$ cat src/rtl/cc_pkg.sv
// rtl/cc_pkg.sv - shared types and burst constants for the cache miss request controller
package cc_pkg;

    typedef enum logic {
        IDLE  = 1'b0,
        ISSUE = 1'b1
    } cc_miss_state_t;

    // One cache line is fetched as an 8-beat x 8-byte wrap burst.
    localparam logic [3:0] CC_BURST_LEN     = 4'd7;
    localparam logic [2:0] CC_BURST_SIZE    = 3'd3;
    localparam logic [1:0] CC_BURST_WRAP    = 2'b10;
    localparam int         CC_LINE_OFFSET_W = 6;

endpackage

$ cat src/rtl/cc_miss_req_ctrl_if.sv
// rtl/cc_miss_req_ctrl_if.sv - AXI AR channel plus monitored R handshake between controller and memory
//
// master : cache miss controller (drives AR, observes R handshake)
// slave  : memory side (drives arready and the R handshake signals)
interface cc_miss_req_ctrl_if;
    logic        mem_arvalid_o;
    logic        mem_arready_i;
    logic [31:0] mem_araddr_o;
    logic [3:0]  mem_arlen_o;
    logic [2:0]  mem_arsize_o;
    logic [1:0]  mem_arburst_o;
    logic        mem_rvalid_i;
    logic        mem_rready_i;
    logic        mem_rlast_i;

    modport master (
        output mem_arvalid_o, mem_araddr_o, mem_arlen_o, mem_arsize_o, mem_arburst_o,
        input  mem_arready_i, mem_rvalid_i, mem_rready_i, mem_rlast_i
    );

    modport slave (
        input  mem_arvalid_o, mem_araddr_o, mem_arlen_o, mem_arsize_o, mem_arburst_o,
        output mem_arready_i, mem_rvalid_i, mem_rready_i, mem_rlast_i
    );
endinterface

$ cat src/rtl/cc_credit_counter.sv
// rtl/cc_credit_counter.sv - saturating up/down in-flight burst counter with sticky underflow flag
//
// clk, rst  : clock, synchronous active-high reset
// inc       : a new burst is committed
// dec       : a burst completed (RLAST beat)
// count     : current in-flight count, never above MAX_OUTSTANDING
// underflow : sticky, set when a completion arrives with count == 0
module cc_credit_counter #(
    parameter int MAX_OUTSTANDING = 2,
    parameter int CNT_W           = 3
) (
    input  logic             clk,
    input  logic             rst,
    input  logic             inc,
    input  logic             dec,
    output logic [CNT_W-1:0] count,
    output logic             underflow
);
    localparam logic [CNT_W-1:0] MAX_CNT = CNT_W'(MAX_OUTSTANDING);

    always_ff @(posedge clk) begin
        if (rst) begin
            count     <= '0;
            underflow <= 1'b0;
        end else if (dec && count == '0) begin
            // A spurious completion is flagged and otherwise ignored.
            underflow <= 1'b1;
            if (inc && count < MAX_CNT) begin
                count <= count + 1'b1;
            end
        end else if (inc && !dec && count < MAX_CNT) begin
            count <= count + 1'b1;
        end else if (dec && !inc) begin
            count <= count - 1'b1;
        end
    end
endmodule

$ cat src/rtl/cc_miss_req_ctrl.sv
// rtl/cc_miss_req_ctrl.sv - accepts cache misses, pushes the miss FIFO and issues one wrap burst per miss
//
// clk, rst               : clock, synchronous active-high reset
// miss_req_*             : miss request handshake from the lookup stage
// mem                    : AXI AR channel and monitored R handshake (master modport)
// miss_addr_fifo_*       : push side of the miss-address FIFO
// outstanding_o          : bursts issued whose RLAST has not been seen
// err_o                  : sticky, RLAST completion seen with nothing outstanding
module cc_miss_req_ctrl
    import cc_pkg::*;
#(
    parameter int MAX_OUTSTANDING = 2,
    parameter int CNT_W           = 3
) (
    input  logic                 clk,
    input  logic                 rst,
    input  logic                 miss_req_valid_i,
    input  logic [31:0]          miss_req_addr_i,
    output logic                 miss_req_ready_o,
    cc_miss_req_ctrl_if.master   mem,
    input  logic                 miss_addr_fifo_full_i,
    output logic                 miss_addr_fifo_wren_o,
    output logic [31:0]          miss_addr_fifo_wdata_o,
    output logic [CNT_W-1:0]     outstanding_o,
    output logic                 err_o
);
    localparam logic [CNT_W-1:0] MAX_CNT = CNT_W'(MAX_OUTSTANDING);

    cc_miss_state_t state;
    logic           ar_valid_q;
    logic [31:0]    ar_addr_q;
    logic           accept;
    logic           completion;

    // Credit is taken at accept using the registered count, so a completion
    // in the same cycle only frees credit from the following cycle.
    assign miss_req_ready_o = (state == IDLE) && (outstanding_o < MAX_CNT) && !miss_addr_fifo_full_i;
    assign accept           = miss_req_valid_i && miss_req_ready_o;
    assign completion       = mem.mem_rvalid_i && mem.mem_rready_i && mem.mem_rlast_i;

    assign miss_addr_fifo_wren_o  = accept;
    assign miss_addr_fifo_wdata_o = accept ? miss_req_addr_i : 32'd0;

    assign mem.mem_arvalid_o = ar_valid_q;
    assign mem.mem_araddr_o  = ar_addr_q;
    assign mem.mem_arlen_o   = CC_BURST_LEN;
    assign mem.mem_arsize_o  = CC_BURST_SIZE;
    assign mem.mem_arburst_o = CC_BURST_WRAP;

    always_ff @(posedge clk) begin
        if (rst) begin
            state      <= IDLE;
            ar_valid_q <= 1'b0;
            ar_addr_q  <= 32'd0;
        end else begin
            case (state)
                IDLE: begin
                    if (accept) begin
                        state      <= ISSUE;
                        ar_valid_q <= 1'b1;
                        // Beat-aligned start address; the wrap burst returns
                        // the critical word first.
                        ar_addr_q  <= {miss_req_addr_i[31:3], 3'b000};
                    end
                end
                ISSUE: begin
                    if (mem.mem_arready_i) begin
                        state      <= IDLE;
                        ar_valid_q <= 1'b0;
                    end
                end
                default: begin
                    state      <= IDLE;
                    ar_valid_q <= 1'b0;
                end
            endcase
        end
    end

    cc_credit_counter #(
        .MAX_OUTSTANDING (MAX_OUTSTANDING),
        .CNT_W           (CNT_W)
    ) u_credit (
        .clk       (clk),
        .rst       (rst),
        .inc       (accept),
        .dec       (completion),
        .count     (outstanding_o),
        .underflow (err_o)
    );
endmodule
$ cat src/flat_wrapper.sv
// flat-port wrapper written by rule: the top's interface ports become plain ports
module cc_miss_req_ctrl_flat import cc_pkg::*;
#(
    parameter int MAX_OUTSTANDING = 2,
    parameter int CNT_W           = 3
)
  (clk, rst, miss_req_valid_i, miss_req_addr_i, miss_req_ready_o, miss_addr_fifo_full_i, miss_addr_fifo_wren_o, miss_addr_fifo_wdata_o, outstanding_o, err_o, mem_mem_arvalid_o, mem_mem_araddr_o, mem_mem_arlen_o, mem_mem_arsize_o, mem_mem_arburst_o, mem_mem_arready_i, mem_mem_rvalid_i, mem_mem_rready_i, mem_mem_rlast_i);
  cc_miss_req_ctrl_if mem_i ();
  input  logic clk;
  input  logic rst;
  input  logic miss_req_valid_i;
  input  logic [31:0] miss_req_addr_i;
  output logic miss_req_ready_o;
  input  logic miss_addr_fifo_full_i;
  output logic miss_addr_fifo_wren_o;
  output logic [31:0] miss_addr_fifo_wdata_o;
  output logic [CNT_W-1:0] outstanding_o;
  output logic err_o;
  output wire logic [$bits(mem_i.mem_arvalid_o)-1:0] mem_mem_arvalid_o;
  output wire logic [$bits(mem_i.mem_araddr_o)-1:0] mem_mem_araddr_o;
  output wire logic [$bits(mem_i.mem_arlen_o)-1:0] mem_mem_arlen_o;
  output wire logic [$bits(mem_i.mem_arsize_o)-1:0] mem_mem_arsize_o;
  output wire logic [$bits(mem_i.mem_arburst_o)-1:0] mem_mem_arburst_o;
  input wire logic [$bits(mem_i.mem_arready_i)-1:0] mem_mem_arready_i;
  input wire logic [$bits(mem_i.mem_rvalid_i)-1:0] mem_mem_rvalid_i;
  input wire logic [$bits(mem_i.mem_rready_i)-1:0] mem_mem_rready_i;
  input wire logic [$bits(mem_i.mem_rlast_i)-1:0] mem_mem_rlast_i;
  assign mem_mem_arvalid_o = mem_i.mem_arvalid_o;
  assign mem_mem_araddr_o = mem_i.mem_araddr_o;
  assign mem_mem_arlen_o = mem_i.mem_arlen_o;
  assign mem_mem_arsize_o = mem_i.mem_arsize_o;
  assign mem_mem_arburst_o = mem_i.mem_arburst_o;
  assign mem_i.mem_arready_i = mem_mem_arready_i;
  assign mem_i.mem_rvalid_i = mem_mem_rvalid_i;
  assign mem_i.mem_rready_i = mem_mem_rready_i;
  assign mem_i.mem_rlast_i = mem_mem_rlast_i;
  cc_miss_req_ctrl #(.MAX_OUTSTANDING(MAX_OUTSTANDING), .CNT_W(CNT_W)) u_core (.clk(clk), .rst(rst), .miss_req_valid_i(miss_req_valid_i), .miss_req_addr_i(miss_req_addr_i), .miss_req_ready_o(miss_req_ready_o), .mem(mem_i), .miss_addr_fifo_full_i(miss_addr_fifo_full_i), .miss_addr_fifo_wren_o(miss_addr_fifo_wren_o), .miss_addr_fifo_wdata_o(miss_addr_fifo_wdata_o), .outstanding_o(outstanding_o), .err_o(err_o));
endmodule
$ cat config.mk
export PLATFORM = asap7
export DESIGN_NAME = cc_miss_req_ctrl_flat
export DESIGN_NICKNAME = d
export VERILOG_FILES = /design/src/rtl/cc_pkg.sv /design/src/rtl/cc_miss_req_ctrl_if.sv /design/src/rtl/cc_credit_counter.sv /design/src/rtl/cc_miss_req_ctrl.sv /design/src/flat_wrapper.sv
export SDC_FILE = /design/constraint.sdc
export NUM_CORES = 1
export LEC_CHECK = 0
export BUFFER_PORTS_ARGS = -buffer_cell BUFx2_ASAP7_75t_R
export CAP_MARGIN = 15
export CELL_PAD_IN_SITES_DETAIL_PLACEMENT = 1
export CELL_PAD_IN_SITES_GLOBAL_PLACEMENT = 2
export CORE_MARGIN = 0.5
export CORE_UTILIZATION = 25
export CORNER = BC
export CTS_CLUSTER_SIZE = 10
export DETAILED_ROUTE_END_ITERATION = 8
export PLACE_DENSITY_LB_ADDON = 0.1
export SYNTH_ARGS = -nofsm -noshare
export SYNTH_HDL_FRONTEND = slang
export SYNTH_SLANG_ARGS = --single-unit
$ cat constraint.sdc
# times in ps, capacitances in fF
create_clock -name clk -period 245 [get_ports clk]
set_input_delay 49 -clock clk [delete_from_list [all_inputs] [get_ports clk]]
set_output_delay 49 -clock clk [all_outputs]
set_load 3 [all_outputs]
## Word-level counts from Yosys, hierarchy flattened

Cells that the tools add are included.

- Add/sub/neg operators: 2
- Order comparisons: 1
- Eq/ne operators: 3
- Multiplexer cells: 11
- Bitwise logic cells: 1
- Reduce and logical (&&, ||, !) cells: 18

Operators with widths:

| cell | count |
|---|---|
| $mux 32 | 1 |
| $mux 3 | 4 |
| $logic_and 1x1->1 | 10 |
| $reduce_and 2->1 | 3 |
| $mux 1 | 4 |
| $ne 2x1->1 const B | 2 |
| $pmux 1 s2 | 2 |
| $add 3x1->3 const B | 1 |
| $logic_not 1->1 | 3 |
| $logic_not 3->1 | 1 |
| $lt 3x2->1 const B | 1 |
| $reduce_bool 3->1 | 1 |
| $sub 3x1->3 const B | 1 |
| $ne 2x2->1 const B | 1 |
| $not 1->1 | 1 |

- Register bits: 35
- Bits of input ports: 40
- Output and inout port bits: 80
- Logic and storage cells: 41

## Longest topological paths before layout

Gate-level depths: netlist of the first run.

- Word-level depth: 9
- Depth in mapped cells: 7
- Gate-level depth less buffers: 5

## Hierarchy

From an unflattened synthesis of the first run, not the netlist that was laid out.

- Cells, all modules: 231
- Area, all modules: 27.833 sq um

By module, submodules not included:

| module | instances | cells each | area each (sq um) | sequential area each (sq um) |
|---|---|---|---|---|
| cc_miss_req_ctrl | 1 | 201 | 24.130 | 9.040 |
| cc_credit_counter | 1 | 30 | 3.703 | 1.166 |

## Least setup slack after synthesis of the first run

Ideal clock, no wire load.

- Path type: flip-flop to output port
- Start point: reg u_core.u_credit.count[1]
- End point: out miss_addr_fifo_wdata_o[0]
- Arrival time: 146.2 ps
- Setup slack: 49.8 ps
- Cell stages (with the launch flop): 7
- Buffers on the path: 2
- Cell sequence: DFFHQNx1 -> BUFx6f -> NAND2x2 -> OR4x2 -> INVx4 -> BUFx6f -> AND2x2

- Word-level cells in the longest chain between the ends: 5

RTL lines:

| element | line | source |
|---|---|---|
| from (decl) | cc_credit_counter.sv:16 | `output logic [CNT_W-1:0] count,` |
| from (signal assigned) | cc_credit_counter.sv:29 | `count <= count + 1'b1;` |
| from (signal assigned) | cc_credit_counter.sv:32 | `count <= count + 1'b1;` |
| from (signal assigned) | cc_credit_counter.sv:34 | `count <= count - 1'b1;` |
| $lt 3x2->1 | cc_miss_req_ctrl.sv:37 | `assign miss_req_ready_o = (state == IDLE) && (outstanding_o < MAX_CNT) && !miss_addr_fifo_full_i;` |
| $logic_and 1x1->1 (2 in a row) | cc_miss_req_ctrl.sv:37 |  |
| $logic_and 1x1->1 | cc_miss_req_ctrl.sv:38 | `assign accept = miss_req_valid_i && miss_req_ready_o;` |
| net miss_addr_fifo_wren_o | flat_wrapper.sv:15 | `output logic miss_addr_fifo_wren_o;` |
| $mux 32 | cc_miss_req_ctrl.sv:42 | `assign miss_addr_fifo_wdata_o = accept ? miss_req_addr_i : 32'd0;` |
| to (decl) | flat_wrapper.sv:16 | `output logic [31:0] miss_addr_fifo_wdata_o;` |

The timed path passes the listed nets, and every way through them passes these cells.

## Worst setup path in the final report of the first run

- Start point: reg u_core.u_credit.count[1]
- End point: out miss_addr_fifo_wdata_o[6]

- Word-level cells in the longest chain between the ends: 5

RTL lines:

| element | line |
|---|---|
| $lt 3x2->1 | cc_miss_req_ctrl.sv:37 |
| $logic_and 1x1->1 (2 in a row) | cc_miss_req_ctrl.sv:37 |
| $logic_and 1x1->1 | cc_miss_req_ctrl.sv:38 |
| $mux 32 | cc_miss_req_ctrl.sv:42 |

Every way passes these cells.

==> flow_metrics.env, run 1 <==
export IMPL_drive_gt1_frac=0.693
export IMPL_fmax_ghz=4.07
export IMPL_r2r_setup_slack_ps=57
export IMPL_grt_start_max_net_pins=31
export IMPL_final_antenna_net_count=0
export IMPL_period_share=1.00
export IMPL_syn_area_um2=25.8
export IMPL_grt_first_pass_wirelength_um=950
export IMPL_port_buffers=107
export IMPL_routabilityCongestion=0.525
export IMPL_synth_top_cell_area_share=0.395
export IMPL_clockBufferDepth=2
export IMPL_r2r_cells=8
export IMPL_grtUsageTotal=0.0606
export IMPL_crit_required_ps=196
export IMPL_drt_wl_total_um=590
export IMPL_dpl_cell_count=384
export IMPL_vias=1979
export IMPL_cp_end_kind="primary output"
export IMPL_startpoint_type="flip-flop"
export IMPL_overflow=0
export IMPL_period_minus_slack_ps=246
export IMPL_clkTransAtPathRegs_ps=24
export IMPL_violations="negative setup slack"
export IMPL_yosysWarnings=1
export IMPL_worst_pin_slew_ps=80.6
export IMPL_syn_inst=208
export IMPL_core_area_um2=101
export IMPL_rr_startpoint="u_core.u_credit.count[1]"
export IMPL_remaining_drc_errors=0
export IMPL_clockRootBuffer="BUFx2"
export IMPL_rows=37
export IMPL_ys_flop_type="DFFHQNx1"
export IMPL_dieArea_um2=125
export IMPL_min_delay_start="rst"
export IMPL_p_leak_nw=28.3
export IMPL_multi_input_area_um2=12.1
export IMPL_synth_area_per_cell_um2=0.124
export IMPL_setup_viol=8
export IMPL_hold_path_end="u_core.u_credit.count[1]"
export IMPL_slowest_stage="DFFHQNx1"
export IMPL_synth_most_common_cell="INVx1"
export IMPL_synth_seq_cells=35
export IMPL_hold_class="input pin to flip-flop"
export IMPL_clk_latency_ps=37
export IMPL_hold_viol=0
export IMPL_antenna_cells=0
export IMPL_cts_tree="built"
export IMPL_slew_headroom=0.748
export IMPL_crit_chain="NAND2x2 -> OR4x2 -> INVx5 -> BUFx6f -> AND2x4 -> BUFx2"
export IMPL_whs_path_depth=2
export IMPL_synth_common_cells="INVx1, AND2x2, DFFHQNx1, OA21x2, AND2x4"
export IMPL_vias_per_cell=4.91
export IMPL_cp_arrival_ps=197
export IMPL_rsz0062_at_grt="true"
export IMPL_placed_cell_area_um2=35.2
export IMPL_die_w_um=11.2
export IMPL_drv_slew=0
export IMPL_nFillCells=674
export IMPL_rr_endpoint="u_core.mem.mem_araddr_o[11]"
export IMPL_netlist_top_cells_area="DFFHQNx1, AND2x4, AND2x2, OA21x2, INVx1"
export IMPL_max_cap_violations=0
export IMPL_whs_ps=19.3
export IMPL_skew_ps=2.87
export IMPL_seqCellArea_um2=10.2
export IMPL_cts_htree_levels=2
export IMPL_irDropWorstVdd_v=0.00281
export IMPL_power_density_nw_per_um2=13200
export IMPL_finalWorstSetupSlack_ps=-0.689
export IMPL_cts_sinks=35
export IMPL_post_drt_wl_per_cell_um=1.46
export IMPL_first_pass_iters=2
export IMPL_grt_pass1_vias=2169
export IMPL_cp_max_fo=7
export IMPL_status="finished, violations left"
export IMPL_seq_area_frac_synth=0.395
export IMPL_finish_cell_count_without_fillers=403
export IMPL_fin_nets=368
export IMPL_yosys_area_top_type="DFFHQNx1"
export IMPL_ios=120
export IMPL_fp_dieH_um=11.2
export IMPL_ys_types=19
export IMPL_post_dp_hpwl_um=455
export IMPL_critPathMaxStageDelay_ps=48
export IMPL_fin_area_um2=38.5
export IMPL_drt_iter0_drc=10
export IMPL_tns_ps=-4.94
export IMPL_numCtsBuffers=5
export IMPL_area_delta_synth_final_pct=49.4
export IMPL_initial_utilization=0.256
export IMPL_crit_type="flip-flop to primary output"
export IMPL_synth_async_reset_ratio=0
-- placed cells by master, fill, tap and decap left out, drive strengths merged --
cell	count
NOR2	3
AND2	61
OR4	1
AOI21	1
AND3	4
TIEHI	6
AO221	2
AND4	2
TIELO	6
AOI211	2
DFFHQN	35
INV	41
NAND2	2
BUF	132
OA21	31
-- state kept, by name, indices dropped and copies added, names as in the netlist --
| register | flops |
|---|---|
| u_core.mem.mem_arvalid_o | 1 |
| u_core.u_credit.count | 3 |
| u_core.state | 1 |
| u_core.mem.mem_araddr_o | 29 |
| u_core.u_credit.underflow | 1 |
-- worst max-delay path by stage --
stage / startpoint / end / slack, ps / cells after the start
6_report: u_core.u_credit.count[1] / miss_addr_fifo_wdata_o[6] / -0.7 / 6
5_1_grt: u_core.u_credit.count[1] / miss_addr_fifo_wdata_o[29] / -9 / 6
4_1_cts: u_core.u_credit.count[1] / miss_addr_fifo_wdata_o[6] / -3 / 6
3_5_place_dp: miss_req_valid_i / miss_addr_fifo_wdata_o[21] / 21 / 7
3_3_place_gp: miss_req_valid_i / miss_addr_fifo_wdata_o[21] / 22 / 7
2_1_floorplan: u_core.u_credit.count[1] / miss_addr_fifo_wdata_o[0] / 50 / 6
-- power breakdown --
group | total [mW] | switching (mW) | internal (mW)
clock network | 0.124 | 0.0713 | 0.0522
logic | 0.152 | 0.0710 | 0.0805
registers | 0.233 | 0.00389 | 0.230
-- metrics by stage --
stage / utilization / power, mW / setup slack (ps)
after detailed placement: 0.348 / 0.377 / 21.1
after global routing: 0.382 / 0.525 / -9.14
final: 0.382 / 0.509 / -0.689
after global placement: 0.348 / 0.377 / 21.7
after CTS: 0.372 / 0.508 / -2.96
after floorplan: - / 0.336 / 49.8
-- area by class of cell --
class | count | share of cell area
inverter | 40 | 0.0469
sequential | 35 | 0.265
clock buffer | 8 | 0.0174
tie | 12 | 0.0136
multi-input combinational | 109 | 0.313
tap | 74 | 0.0560
timing repair buffer | 124 | 0.287
timing repair inverter | 1 | 0.00189
-- routing by layer --
| metal | GRT usage | vias up | wire length, µm |
|---|---|---|---|
| M2 | 0.135 | 930 | 248 |
| M6 | 0 | 0 | 0 |
| M5 | 0.0229 | 0 | 33 |
| M4 | 0.0319 | 70 | 62 |
| M1 | - | 839 | - |
| M7 | 0 | - | 0 |
| M3 | 0.109 | 140 | 246 |
-- kinds of logic (layout without fill, tap and decap cells) --
logic type / after synthesis / count (layout) / synth area share
AO/OA/AOI/OAI: 36 / 36 / 0.152
other: 2 / 12 / 0.00339
AND/OR/NAND/NOR: 73 / 73 / 0.306
buffers and inverters: 62 / 173 / 0.143
flip-flops: 35 / 35 / 0.395
-- timing repair --
| item | in CTS | in global routing |
|---|---|---|
| gates resized for setup | 40 | 21 |
| hold endpoints to repair | 0 | 0 |
| hold buffers | 0 | 0 |
| cloned | 1 | 0 |
| pin swaps | 3 | 5 |
| setup buffers | 7 | 3 |
| endpoints found under the setup margin | 21 | 30 |
-- worst max-delay path, delay by kind of cell, from the launching register on --
family,cells,cell delay [ps]
buffers and inverters,3,45
and+or+nand+nor,3,63
DFF,1,48
(Power assumes the default switching activity.)
==> run 2: changes to the inputs <==
--- a/config.mk
+++ b/config.mk
@@ -7,14 +7,16 @@
 export LEC_CHECK = 0
 export BUFFER_PORTS_ARGS = -buffer_cell BUFx2_ASAP7_75t_R
 export CAP_MARGIN = 15
-export CELL_PAD_IN_SITES_DETAIL_PLACEMENT = 1
+export CELL_PAD_IN_SITES_DETAIL_PLACEMENT = 2
 export CELL_PAD_IN_SITES_GLOBAL_PLACEMENT = 2
 export CORE_MARGIN = 0.5
 export CORE_UTILIZATION = 25
 export CORNER = BC
+export CTS_CLUSTER_DIAMETER = 8
 export CTS_CLUSTER_SIZE = 10
 export DETAILED_ROUTE_END_ITERATION = 8
 export PLACE_DENSITY_LB_ADDON = 0.1
+export SLEW_MARGIN = 20
 export SYNTH_ARGS = -nofsm -noshare
 export SYNTH_HDL_FRONTEND = slang
 export SYNTH_SLANG_ARGS = --single-unit
==> flow_metrics.env, run 2 (synthesis gave the netlist of run 1 again) <==
export IMPL_status="finished, violations left"
export IMPL_violations="negative setup slack"
export IMPL_cts_hold_buf=0
export IMPL_max_cap_violations=0
export IMPL_final_antenna_net_count=0
export IMPL_final_common_cell="BUFx2"
export IMPL_power_density_nw_per_um2=13500
export IMPL_largest_register_ff_count=29
export IMPL_fp_dieH_um=11.2
export IMPL_overflow=0
export IMPL_post_drt_wl_per_cell_um=1.55
export IMPL_skew_ps=3.33
export IMPL_p_leak_nw=29.4
export IMPL_total_power_uw=527
export IMPL_numCtsBuffers=5
export IMPL_hold_viol=0
export IMPL_crit_required_ps=196
export IMPL_critPathLaunch="u_core.u_credit.count[2]"
export IMPL_antenna_cells=0
export IMPL_cp_arrival_ps=198
export IMPL_seqCellArea_um2=10.2
export IMPL_cts_sinks=35
export IMPL_die_w_um=11.2
export IMPL_first_pass_iters=3
export IMPL_nFillCells=661
export IMPL_period_minus_slack_ps=247
export IMPL_clkTransAtPathRegs_ps=24
export IMPL_drive_gt1_frac=0.689
export IMPL_drv_slew=0
export IMPL_clockBufferDepth=2
export IMPL_drt_wl_total_um=618
export IMPL_cts_htree_levels=2
export IMPL_remaining_drc_errors=0
export IMPL_cp_max_fo=6
export IMPL_worst_pin_slew_ps=80.4
export IMPL_port_buffers=107
export IMPL_ios=120
export IMPL_rows=37
export IMPL_period_share=1.01
export IMPL_area_delta_synth_final_pct=51.7
export IMPL_routabilityCongestion=0.525
export IMPL_r2r_setup_slack_ps=64
export IMPL_irDropWorstVdd_v=0.00240
export IMPL_initial_utilization=0.256
export IMPL_finalWorstSetupSlack_ps=-1.61
export IMPL_vias_per_cell=5.10
export IMPL_rr_startpoint="u_core.u_credit.count[2]"
export IMPL_clockRootBuffer="BUFx2"
export IMPL_startpoint_type="flip-flop"
export IMPL_grt_start_max_net_pins=31
export IMPL_rr_endpoint="u_core.mem.mem_araddr_o[8]"
export IMPL_post_dp_hpwl_um=479
export IMPL_cp_end_kind="primary output"
export IMPL_multi_input_area_um2=12.2
export IMPL_final_cell_mix="BUFx2, INVx1, DFFHQNx1"
export IMPL_r2r_cells=7
export IMPL_setup_viol=6
export IMPL_hold_class="input pin to flip-flop"
export IMPL_pre_cts_ws_ps=20.2
export IMPL_rsz0062_at_grt="true"
export IMPL_fin_nets=364
export IMPL_endpoint="miss_addr_fifo_wdata_o[11]"
export IMPL_crit_type="flip-flop to primary output"
export IMPL_vias=2033
export IMPL_drt_iter0_drc=19
export IMPL_core_area_um2=101
export IMPL_grt_first_pass_wirelength_um=998
export IMPL_dieArea_um2=125
export IMPL_clk_latency_ps=37
export IMPL_grt_pass1_vias=2317
export IMPL_slew_headroom=0.749
export IMPL_fmax_ghz=4.06
export IMPL_cts_tree="built"
export IMPL_grtUsageTotal=0.0639
run 2: worst min path at each step:
stage                                    from                        end  slack (ps)  depth (start not counted)
finish                                    rst   u_core.u_credit.count[1]          19                          2
global route                              rst   u_core.u_credit.count[1]          17                          2
CTS                                       rst   u_core.u_credit.count[1]          18                          2
detailed placement  u_core.u_credit.underflow  u_core.u_credit.underflow          47                          2
global placement    u_core.u_credit.underflow  u_core.u_credit.underflow          47                          2
floorplan                                 rst   u_core.u_credit.count[1]          44                          1
run 2: layout make-up:
| cell class | instances | area share |
|---|---|---|
| multi-input cells | 109 | 0.311 |
| repair buffers | 120 | 0.293 |
| flip-flops and latches | 35 | 0.261 |
| well taps | 74 | 0.0551 |
| inverters | 40 | 0.0462 |
| clock buffers | 8 | 0.0190 |
| tie cells | 12 | 0.0134 |
| repair inverters | 1 | 0.00149 |
run 2: report_power, final:
part | switching (mW) | internal, mW
logic | 0.0719 | 0.0839
registers | 0.00407 | 0.230
clock network | 0.0724 | 0.0653
run 2: layer usage:
layer | global-route usage | up-vias | wire (µm)
M6 | 0 | 0 | 0
M4 | 0.0387 | 70 | 72
M1 | - | 831 | -
M5 | 0.0219 | 0 | 31
M2 | 0.126 | 983 | 234
M3 | 0.126 | 149 | 279
M7 | 0 | - | 0
run 2: repair_timing:
| item | in CTS | in global routing |
|---|---|---|
| endpoints found under the setup margin | 21 | 29 |
| gates resized for setup | 77 | 9 |
| pin swaps | 22 | 10 |
| setup buffers | 6 | 0 |
| cloned | 1 | 0 |
run 2: metrics by stage:
stage	util	cells	cell area, µm²	hold WS, ps	setup TNS [ps]
final	0.388	399	39.2	18.6	-7.74
after global routing	0.388	399	39.2	16.8	-201
after CTS	0.385	399	38.8	17.6	-16.4
after detailed placement	0.348	384	35.2	46.9	0
after global placement	0.348	384	35.2	47.0	0
after floorplan	-	218	26.2	43.7	0
run 2: critical path, stage by stage, from the launching register on:
cell      delay (ps)
DFFHQNx1          48
NAND2x2            9
OR4x2             39
INVx5             14
BUFx6f            18
AND2x4            15
BUFx6f            12
